==> src/rtl/dmem_arbiter.sv <==
// dmem_arbiter: shares the data-memory port between the CPU MEM stage and a debug/loader requester.
// Define DMEM_ARB_PERF_EN to add the saturating o_stall_count performance counter.
module dmem_arbiter #(
    parameter int ADDR_WIDTH   = 8,
    parameter int DATA_WIDTH   = 16,
    parameter int STARVE_LIMIT = 3,
    parameter int CNT_WIDTH    = 16
) (
    input  logic                  i_clk,
    input  logic                  i_rst_n,
    input  logic                  i_cpu_req,
    input  logic                  i_cpu_we,
    input  logic [ADDR_WIDTH-1:0] i_cpu_addr,
    input  logic [DATA_WIDTH-1:0] i_cpu_wdata,
    output logic [DATA_WIDTH-1:0] o_cpu_rdata,
    output logic                  o_cpu_stall,
    input  logic                  i_dbg_req,
    input  logic                  i_dbg_we,
    input  logic [ADDR_WIDTH-1:0] i_dbg_addr,
    input  logic [DATA_WIDTH-1:0] i_dbg_wdata,
    output logic [DATA_WIDTH-1:0] o_dbg_rdata,
    output logic                  o_dbg_ack,
    output logic                  o_mem_read,
    output logic                  o_mem_write,
    output logic [ADDR_WIDTH-1:0] o_mem_addr,
    output logic [DATA_WIDTH-1:0] o_mem_wdata,
`ifdef DMEM_ARB_PERF_EN
    output logic [CNT_WIDTH-1:0]  o_stall_count,
`endif
    input  logic [DATA_WIDTH-1:0] i_mem_rdata
);
    typedef enum logic {IDLE, DBG_ACK} state_t;
    localparam logic [7:0] LIMIT = 8'(STARVE_LIMIT);

    state_t     r_state, w_state_nxt;
    logic [7:0] r_starve_cnt, w_starve_nxt;
    logic       w_dbg_grant, w_cpu_grant;

    // Grants are gated by reset so nothing reaches memory while it is held.
    assign w_dbg_grant = i_rst_n & (r_state == IDLE) & i_dbg_req & (~i_cpu_req | (r_starve_cnt == LIMIT));
    assign w_cpu_grant = i_rst_n & i_cpu_req & ~w_dbg_grant;

    assign o_mem_read  = w_cpu_grant ? ~i_cpu_we : w_dbg_grant & ~i_dbg_we;
    assign o_mem_write = w_cpu_grant ? i_cpu_we : w_dbg_grant & i_dbg_we;
    assign o_mem_addr  = w_cpu_grant ? i_cpu_addr : w_dbg_grant ? i_dbg_addr : '0;
    assign o_mem_wdata = w_cpu_grant ? i_cpu_wdata : w_dbg_grant ? i_dbg_wdata : '0;
    assign o_cpu_rdata = i_mem_rdata;
    assign o_cpu_stall = i_rst_n & i_cpu_req & ~w_cpu_grant;

    always_comb begin
        w_state_nxt  = (r_state == IDLE && w_dbg_grant) ? DBG_ACK : IDLE;
        w_starve_nxt = w_dbg_grant ? 8'd0
                     : (r_state == IDLE && i_dbg_req && r_starve_cnt != LIMIT) ? r_starve_cnt + 8'd1
                     : r_starve_cnt;
    end

    always_ff @(posedge i_clk or negedge i_rst_n) begin
        if (!i_rst_n) begin
            r_state      <= IDLE;
            r_starve_cnt <= 8'd0;
            o_dbg_ack    <= 1'b0;
            o_dbg_rdata  <= '0;
        end else begin
            r_state      <= w_state_nxt;
            r_starve_cnt <= w_starve_nxt;
            o_dbg_ack    <= w_dbg_grant;
            if (w_dbg_grant && !i_dbg_we)
                o_dbg_rdata <= i_mem_rdata;
        end
    end

`ifdef DMEM_ARB_PERF_EN
    logic [CNT_WIDTH-1:0] r_stall_count;
    assign o_stall_count = r_stall_count;
    always_ff @(posedge i_clk or negedge i_rst_n) begin
        if (!i_rst_n)
            r_stall_count <= '0;
        else if (o_cpu_stall && !(&r_stall_count))
            r_stall_count <= r_stall_count + 1'b1;
    end
`endif
endmodule

==> config.mk <==
export PLATFORM = asap7
export DESIGN_NAME = dmem_arbiter
export DESIGN_NICKNAME = d
export VERILOG_FILES = /design/src/rtl/dmem_arbiter.sv
export SDC_FILE = /design/constraint.sdc
export NUM_CORES = 1
export LEC_CHECK = 0
export BUFFER_PORTS_ARGS = -buffer_cell BUFx2_ASAP7_75t_R
export CORE_MARGIN = 1
export CORE_UTILIZATION = 30
export CORNER = TC
export CTS_BUF_LIST = BUFx8_ASAP7_75t_R
export CTS_CLUSTER_SIZE = 20
export DETAILED_ROUTE_END_ITERATION = 10
export PLACE_DENSITY_LB_ADDON = 0.3
export SYNTH_ARGS = -nofsm -noshare
export SYNTH_HDL_FRONTEND = slang
export SYNTH_SLANG_ARGS = --single-unit
==> constraint.sdc <==
# times in ps, capacitances in fF
create_clock -name i_clk -period 280 [get_ports i_clk]
set_clock_uncertainty 10 [all_clocks]
set_input_delay 56 -clock i_clk [delete_from_list [all_inputs] [get_ports i_clk]]
set_output_delay 56 -clock i_clk [all_outputs]
set_load 2 [all_outputs]
==> run metrics, run 1 <==
wire per inst=1.89 µm; reg-to-reg critical path startpoint=r_starve_cnt[6]$_DFFE_PN0P_; placed instance count=401; leakage power=31.8 nW; Crit Reg-Reg Endpoint=o_dbg_rdata[11]$_DFFE_PN0P_; Routed WL=782 µm; CP Class=register to primary output; Yosys warnings=1; count leader, synth=INVx1; unrepaired setup endpoints after global routing=true; Critical Path RT=214 ps; number of max-cap violations=0; total inserted antenna cells=0; Root Driver=BUFx8; via count=2,653; Slew headroom=0.759; final worst path period share=1.24; Die Y=11.1 µm; DRT M2 WL=268 µm; M2 Usage GRT=0.163; nets=419; Commonest cells post-synth=28 x INVx1, 25 x AO32x1, 25 x DFFASRHQNx1, 23 x AND3x1, 23 x BUFx2; vias per cell=6.41; I/O Buffers=129; # setup viols final=32; crit end category=primary output; Worst Tran Pin Value=77.1 ps; sequential fraction of the synthesis area=0.378; M4 routed WL=83 µm; global-route wire length before repair=1210 µm; Final Hold Vio Count=0; class of the worst hold path=input port to async pin; area grow syn2layout=57.2%; fin util=0.487; residual DRC count=0; Async S/R FF share, synth=1.00; CTS tree=done; worst reg-to-reg path cell count=7; GRT Max-Usage Layer=M2; row count=33; failing checks=setup timing; post-synth top area share=0.378; grt M3 use=0.140; # clock sinks=25; Placed Area=37.1 µm²; critical path arrival=281 ps; total CTS buffers=3; P per Cell Area=12,200 nW/µm²; grt ovf=0; PnR worst setup slack=-67.3 ps; final std cells w/o fill=414; Max Slew Vio Count=0; total iterations of the first detailed-routing run=2; clk slew on worst S/H paths=18 ps; maximum VDD drop=3.95 mV; GRT Util Overall=0.0754; outcome=finished, violations left; share of cells above drive strength 1=0.540; unique cell type count in the Yosys netlist=30; H-tree depth=1; vias in the first global route=2,433; cell area after synthesis=25.0 µm²; pin count of the biggest net entering global routing=32; Detail Route Antenna Nets=0; fmax=2.88 GHz; largest cells by area after synthesis=DFFASRHQNx1 38%, AO32x1 12%, AND3x1 8.0%; M4 Use GR=0.0238; Core Region=80.8 µm²; initial core utilization=0.310; clock latency on the worst-skew pair=46 ps; syn avg cell area=0.131 µm²; Die X=11.1 µm; # IOs=130; reg2reg setup slack=-1 ps; CP Max Fanout=7; Startpoint Class=register; Design Area, Final=39.4 µm²; dominant synthesized flop cell=DFFASRHQNx1; M3 Routed Length=350 µm; fill count=499; initial DRC count=32; HPWL after DPL=600 µm; CTS Buffer Depth=2; FF+latch count, synth=25; die area=124 µm²; Routability Congestion=0.587; crit path time final=347 ps; Syn Inst Count=191; leading area contributor after synthesis=DFFASRHQNx1
-- worst max-delay path by stage --
stage,cells after the start,from,to,slack (ps)
2_1_floorplan,6,r_starve_cnt[4]$_DFFE_PN0P_,o_mem_addr[2],-26
3_3_place_gp,5,r_starve_cnt[6]$_DFFE_PN0P_,o_mem_wdata[6],-35
3_5_place_dp,5,r_starve_cnt[6]$_DFFE_PN0P_,o_mem_wdata[4],-38
4_1_cts,5,r_starve_cnt[5]$_DFFE_PN0P_,o_mem_wdata[4],-68
5_1_grt,5,r_starve_cnt[6]$_DFFE_PN0P_,o_mem_wdata[6],-73
6_report,5,r_starve_cnt[6]$_DFFE_PN0P_,o_mem_wdata[4],-67
-- worst max-delay path, cell delays in order (launching register included) --
cell and delay, ps:
DFFASRHQNx1 65, AND5x2 51, NAND3x2 17, OA211x2 43
AO32x1 37, BUFx3 21
-- through the flow --
step	total power, mW	setup slack, ps	hold slack (ps)	setup TNS, ps
finish	0.480	-67.3	19.0	-1655
global route	0.499	-72.8	19.1	-1928
CTS	0.479	-68.2	18.7	-1733
detailed placement	0.391	-38.2	42.4	-1176
global placement	0.390	-35.4	42.4	-1056
floorplan	0.307	-25.6	24.8	-562
-- cells in the final DEF, fill, tap and decap left out, drive strengths merged, types with 2 or more instances in the layout --
cell       netlist  final
AND2             3      3
OR4              2      2
BUF             31    160
AOI21            3      3
TIEHI            1     25
AND3            23     23
DFFASRHQN       25     25
NOR2             4      4
AO21            18     18
NAND2            5      5
OA21             2      2
AO32            25     25
AO22             2      2
AND5             2      2
OR3              4      4
INV             28     29
OA211            2      5
AOI22            4      4
-- routing by layer --
metal,up-vias,share of wire
M3,223,0.45
M7,-,0
M5,0,0.10
M4,100,0.11
M6,0,0
M2,1357,0.34
M1,973,-
-- flip-flops by register name, indices dropped and copies added (netlist names) --
register and flops:
o_dbg_rdata 16, r_starve_cnt 8, o_dbg_ack 1
-- where the power goes --
part / internal, mW / total [mW] / switching, mW
Combinational: 0.131 / 0.254 / 0.124
Sequential: 0.138 / 0.154 / 0.0158
Clock: 0.0376 / 0.0714 / 0.0338
Total: 0.307 / 0.480 / 0.173
-- cell type report --
cell class | instances | area [µm²] | area share
clock buffer | 3 | 0.525 | 0.0133
multi-input combinational | 109 | 12.1 | 0.307
tie | 25 | 1.09 | 0.0278
tap | 66 | 1.92 | 0.0489
inverter | 28 | 1.22 | 0.0311
timing repair buffer | 157 | 13.0 | 0.329
sequential | 25 | 9.48 | 0.241
clock inverter | 1 | 0.0583 | 0.00148
-- logic make-up after synthesis --
group,synth area share
buffers and inverters,0.153
AND/OR/NAND/NOR,0.179
AO/OA/AOI/OAI,0.288
flip-flops,0.378
other,0.00175
-- repair_timing --
item                       4_1_cts  5_1_grt
setup endpoints to repair       43       44
hold buffers                     1        0
hold endpoints to repair         1        0
pin swaps                       30       22
gates resized for setup         34        0
setup buffers                    3        1
cloned                           4        0
Power figures use the tool's default switching activity.
==> run 2: changes to the inputs <==
--- a/config.mk
+++ b/config.mk
@@ -7,7 +7,7 @@
 export LEC_CHECK = 0
 export BUFFER_PORTS_ARGS = -buffer_cell BUFx2_ASAP7_75t_R
 export CORE_MARGIN = 1
-export CORE_UTILIZATION = 30
+export CORE_UTILIZATION = 41
 export CORNER = TC
 export CTS_BUF_LIST = BUFx8_ASAP7_75t_R
 export CTS_CLUSTER_SIZE = 20
==> constraint.sdc (replaced) <==
# times in ps, capacitances in fF
create_clock -name i_clk -period 310 [get_ports i_clk]
set_clock_uncertainty 10 [all_clocks]
set_input_delay 62 -clock i_clk [delete_from_list [all_inputs] [get_ports i_clk]]
set_output_delay 62 -clock i_clk [all_outputs]
set_load 2 [all_outputs]
==> run metrics, run 2 (synthesis gave the netlist of run 1 again) <==
CTS tree=done; Sw Ratio=0.363; Psw=159 µW; crit path time final=364 ps; Placed Area=36.5 µm²; GRT Util Overall=0.0949; row count=28; initial core utilization=0.426; failing checks=setup timing; most frequent cells in the layout=109 x BUFx2, 41 x BUFx3, 28 x INVx1; clk slew on worst S/H paths=19 ps; Largest Register=o_dbg_rdata; total CTS buffers=3; initial DRC count=63; commonest non-fill, non-tap cell in the layout=BUFx2; fin util=0.654; Comb pwr share=0.525; pre-CTS WS=-20.0 ps; cells along the critical path=AND5x2 -> BUFx3 -> AO31x2 -> BUFx3 -> AO32x1 -> BUFx2; vias in the first global route=2,494; Max Slew Vio Count=0; nets=417; H-tree depth=1; via count=2,661; number of max-cap violations=0; biggest regs=o_dbg_rdata (16), r_starve_cnt (8), o_dbg_ack (1); PnR worst setup slack=-53.7 ps; P per Cell Area=11,400 nW/µm²; outcome=finished, violations left; total inserted antenna cells=0; Pwr Total=438 µW; # clock sinks=25; leakage power=30.5 nW; class of the worst hold path=input port to register; HPWL after DPL=583 µm; die area=96.4 µm²; Routed WL=763 µm; area grow syn2layout=53.4%; hold buffer count at CTS=0; Pint=279 µW; wire per inst=1.90 µm; share of cells above drive strength 1=0.538; maximum VDD drop=3.88 mV; clock share of power=0.152; Startpoint Class=register; Root Driver=BUFx8; Final Hold Vio Count=0; crit-path leading delay family=buffers and inverters; # setup viols final=27; number of flip-flops in the largest register=16; Routability Congestion=0.595; CP Class=register to primary output; most used cell, CP=BUFx3; pin count of the biggest net entering global routing=32; vias per cell=6.62; Design Area, Final=38.4 µm²; Buf/Inv on CP=3; CP Max Fanout=7; Die X=9.82 µm; worst hold slack=37.8 ps; critical path's slowest cell=DFFASRHQNx1; total iterations of the first detailed-routing run=3; Core Region=58.8 µm²; CTS Buffer Depth=2; # IOs=130; slowest stage delay, CP=63 ps; crit end category=primary output; clock latency on the worst-skew pair=47 ps; Critical Path RT=238 ps; Slew headroom=0.718; critical path arrival=292 ps; Worst Tran Pin Value=90.3 ps; grt ovf=0; Die Y=9.82 µm; residual DRC count=0; fmax=2.75 GHz; unrepaired setup endpoints after global routing=true; Sequential Power Share=0.324; Detail Route Antenna Nets=0; global-route wire length before repair=1200 µm; final worst path period share=1.17; I/O Buffers=129
run 2: cell count changes in the layout (fill, tap and decap cells not counted), sizes merged:
cell / previous run / this run
OA211: 5 / 3
run 2: final timing paths:
check	to	slack, ps	cells after the start	start
hold / removal	o_dbg_rdata[9]$_DFFE_PN0P_	38	3	i_mem_rdata[9]
max in group asynchronous	o_dbg_rdata[5]$_DFFE_PN0P_	223	2	i_rst_n
setup reg to reg	o_dbg_rdata[6]$_DFFE_PN0P_	4	8	r_starve_cnt[7]$_DFFE_PN0P_
hold reg to reg	o_dbg_rdata[6]$_DFFE_PN0P_	48	1	o_dbg_rdata[6]$_DFFE_PN0P_
min in group asynchronous	o_dbg_rdata[14]$_DFFE_PN0P_	40	2	i_rst_n
setup / recovery	o_mem_addr[6]	-54	6	r_starve_cnt[7]$_DFFE_PN0P_
run 2: metal layers:
layer	up-vias	part of all wire	wire length [µm]	track usage
M1	964	-	-	-
M2	1327	0.31	238	0.201
M3	261	0.45	347	0.179
M4	109	0.11	83	0.0279
M5	0	0.12	93	0.0594
M6	0	0	0	0
M7	-	0	0	0
run 2: what timing repair did:
item / in CTS / in global routing
endpoints found under the hold margin: 0 / 0
setup buffers: 4 / 1
gates resized for setup: 26 / 3
pin swaps: 6 / 6
gates cloned: 2 / 1
endpoints found under the setup margin: 27 / 43
run 2: final cells by class:
type / instances / area [µm²]
fill: 321 / 20.4
timing repair buffer: 157 / 12.5
multi-input combinational: 107 / 11.9
sequential: 25 / 9.48
tap: 56 / 1.63
inverter: 28 / 1.22
tie: 25 / 1.09
clock buffer: 3 / 0.525
clock inverter: 1 / 0.0875
run 2: worst reg2reg max path, stage by stage, from the launching register on:
cell	delay (ps)
DFFASRHQNx1	63
AND5x2	49
BUFx3	22
AO31x2	35
BUFx3	27
BUFx3	28
NAND2x2	15
BUFx4f	26
AOI21x1	13
run 2: power groups by stage:
stage / registers, mW / logic, mW / clock network, mW
final: 0.142 / 0.230 / 0.0665
after global routing: 0.144 / 0.240 / 0.0697
after CTS: 0.142 / 0.226 / 0.0676
after detailed placement: 0.145 / 0.209 / 0
after global placement: 0.145 / 0.208 / 0
after floorplan: 0.144 / 0.132 / 0
run 2: stage by stage:
step	std cells	TNS, ps
after floorplan	215	-32.8
after global placement	390	-339
after detailed placement	390	-410
after CTS	400	-1263
after global routing	402	-1430
final	402	-1317
==> run 3: changes to the inputs <==
--- a/config.mk
+++ b/config.mk
@@ -13,6 +13,7 @@
 export CTS_CLUSTER_SIZE = 20
 export DETAILED_ROUTE_END_ITERATION = 10
 export PLACE_DENSITY_LB_ADDON = 0.3
+export REMOVE_ABC_BUFFERS = 1
 export SYNTH_ARGS = -nofsm -noshare
 export SYNTH_HDL_FRONTEND = slang
 export SYNTH_SLANG_ARGS = --single-unit
==> run metrics, run 3 (synthesis gave the netlist of run 1 again) <==
M4 routed WL=155 µm; P per Cell Area=11,200 nW/µm²; clk slew on worst S/H paths=20 ps; Max Slew Vio Count=0; Largest Register=o_dbg_rdata; Critical Path RT=238 ps; total inserted antenna cells=0; number of flip-flops in the largest register=16; PnR worst setup slack=-56.7 ps; Root Driver=BUFx8; HPWL after DPL=574 µm; leakage power=31.9 nW; class of the worst hold path=input port to async pin; outcome=finished, violations left; CP Max Fanout=7; crit path time final=367 ps; initial core utilization=0.426; pin count of the biggest net entering global routing=22; critical path's slowest cell=DFFASRHQNx1; # IOs=130; Design Area, Final=39.2 µm²; # setup viols final=27; fmax=2.73 GHz; most frequent cells in the layout=102 x BUFx2, 43 x BUFx3, 28 x INVx1; via count=2,663; final worst path period share=1.18; share of cells above drive strength 1=0.542; grt ovf=0; die area=96.4 µm²; vias in the first global route=2,571; GRT Util Overall=0.0935; CTS Buffer Depth=2; unrepaired setup endpoints after global routing=true; global-route wire length before repair=1190 µm; Die X=9.82 µm; reg-to-reg critical path startpoint=r_starve_cnt[5]$_DFFE_PN0P_; slowest stage delay, CP=66 ps; area grow syn2layout=56.5%; Slew headroom=0.779; Final Hold Vio Count=0; Placed Area=36.5 µm²; failing checks=setup timing; wire per inst=1.88 µm; Critical Path Start=r_starve_cnt[5]$_DFFE_PN0P_; Detail Route Antenna Nets=0; M3 Routed Length=344 µm; I/O Buffers=129; pre-CTS WS=-11.5 ps; total iterations of the first detailed-routing run=4; H-tree depth=1; most used cell, CP=BUFx6f; Worst Tran Pin Value=70.9 ps; crit end category=primary output; total CTS buffers=3; DRT M2 WL=229 µm; Core Region=58.8 µm²; initial DRC count=55; biggest regs=o_dbg_rdata (16), r_starve_cnt (8), o_dbg_ack (1); critical path arrival=295 ps; clock latency on the worst-skew pair=47 ps; row count=28; Die Y=9.82 µm; Routability Congestion=0.596; maximum VDD drop=2.94 mV; cells along the critical path=AND5x2 -> BUFx6f -> AO31x2 -> BUFx6f -> AO32x1 -> BUFx3; worst hold slack=20.8 ps; vias per cell=6.61; residual DRC count=0; setup_tns=-1430 ps; commonest non-fill, non-tap cell in the layout=BUFx2; nets=418; Routed WL=758 µm; hold buffer count at CTS=0; CTS tree=done; # clock sinks=25; Startpoint Class=register; CP Class=register to primary output; number of max-cap violations=0
run 3: cell count changes in the layout (fill, tap and decap cells not counted):
cell,delta
AND3x1,-1
BUFx3,+2
BUFx4f,-1
BUFx2,-7
AND3x4,+1
BUFx6f,+6
AO31x2,+1
run 3: critical path: cells and delay by family (launching register included):
family / cells / cell delay, ps
buffers and inverters: 3 / 68
DFF: 1 / 66
AOI/OAI and AO/OA: 2 / 61
and+or+nand+nor: 1 / 51
run 3: power breakdown:
part           total [mW]  switching (mW)  internal [mW]
sequential          0.143          0.0181          0.125
clock              0.0672          0.0325         0.0347
combinational       0.230           0.112          0.118
total               0.441           0.163          0.278
run 3: path summary, 6_finish.rpt:
kind	to	slack (ps)	cells past startpoint
setup / recovery	o_mem_addr[5]	-57	6
hold / removal	o_dbg_ack$_DFF_PN0_	21	2
setup reg to reg	o_dbg_rdata[0]$_DFFE_PN0P_	2	8
hold reg to reg	o_dbg_rdata[6]$_DFFE_PN0P_	48	1
max in group asynchronous	o_dbg_rdata[12]$_DFFE_PN0P_	239	2
min in group i_clk	o_dbg_rdata[15]$_DFFE_PN0P_	37	3
run 3: area by class of cell:
cell class / count / area, µm²
flip-flops and latches: 25 / 9.48
fillers: 318 / 19.6
well taps: 56 / 1.63
multi-input cells: 108 / 12.2
tie cells: 25 / 1.09
repair buffers: 157 / 12.9
clock inverters: 1 / 0.0875
inverters: 28 / 1.22
clock buffers: 3 / 0.525
run 3: what timing repair did:
item | CTS | global route
setup buffers | 3 | 0
endpoints found under the setup margin | 27 | 43
pin swaps | 17 | 10
cloned | 5 | 1
gates resized for setup | 41 | 4
run 3: metal layers:
layer  track usage  part of all wire  up-vias
M6               0                 0        0
M5          0.0282             0.037        0
M4          0.0753              0.20       38
M3           0.181              0.45      254
M7               0                 0        -
M2           0.176              0.30     1403
M1               -                 -      968
run 3: per-stage QoR:
stage	cells	total power, mW	util
final	403	0.441	0.667
after global routing	403	0.454	0.667
after CTS	402	0.441	0.663
after detailed placement	390	0.355	0.622
after global placement	390	0.353	0.622
after floorplan	184	0.259	-
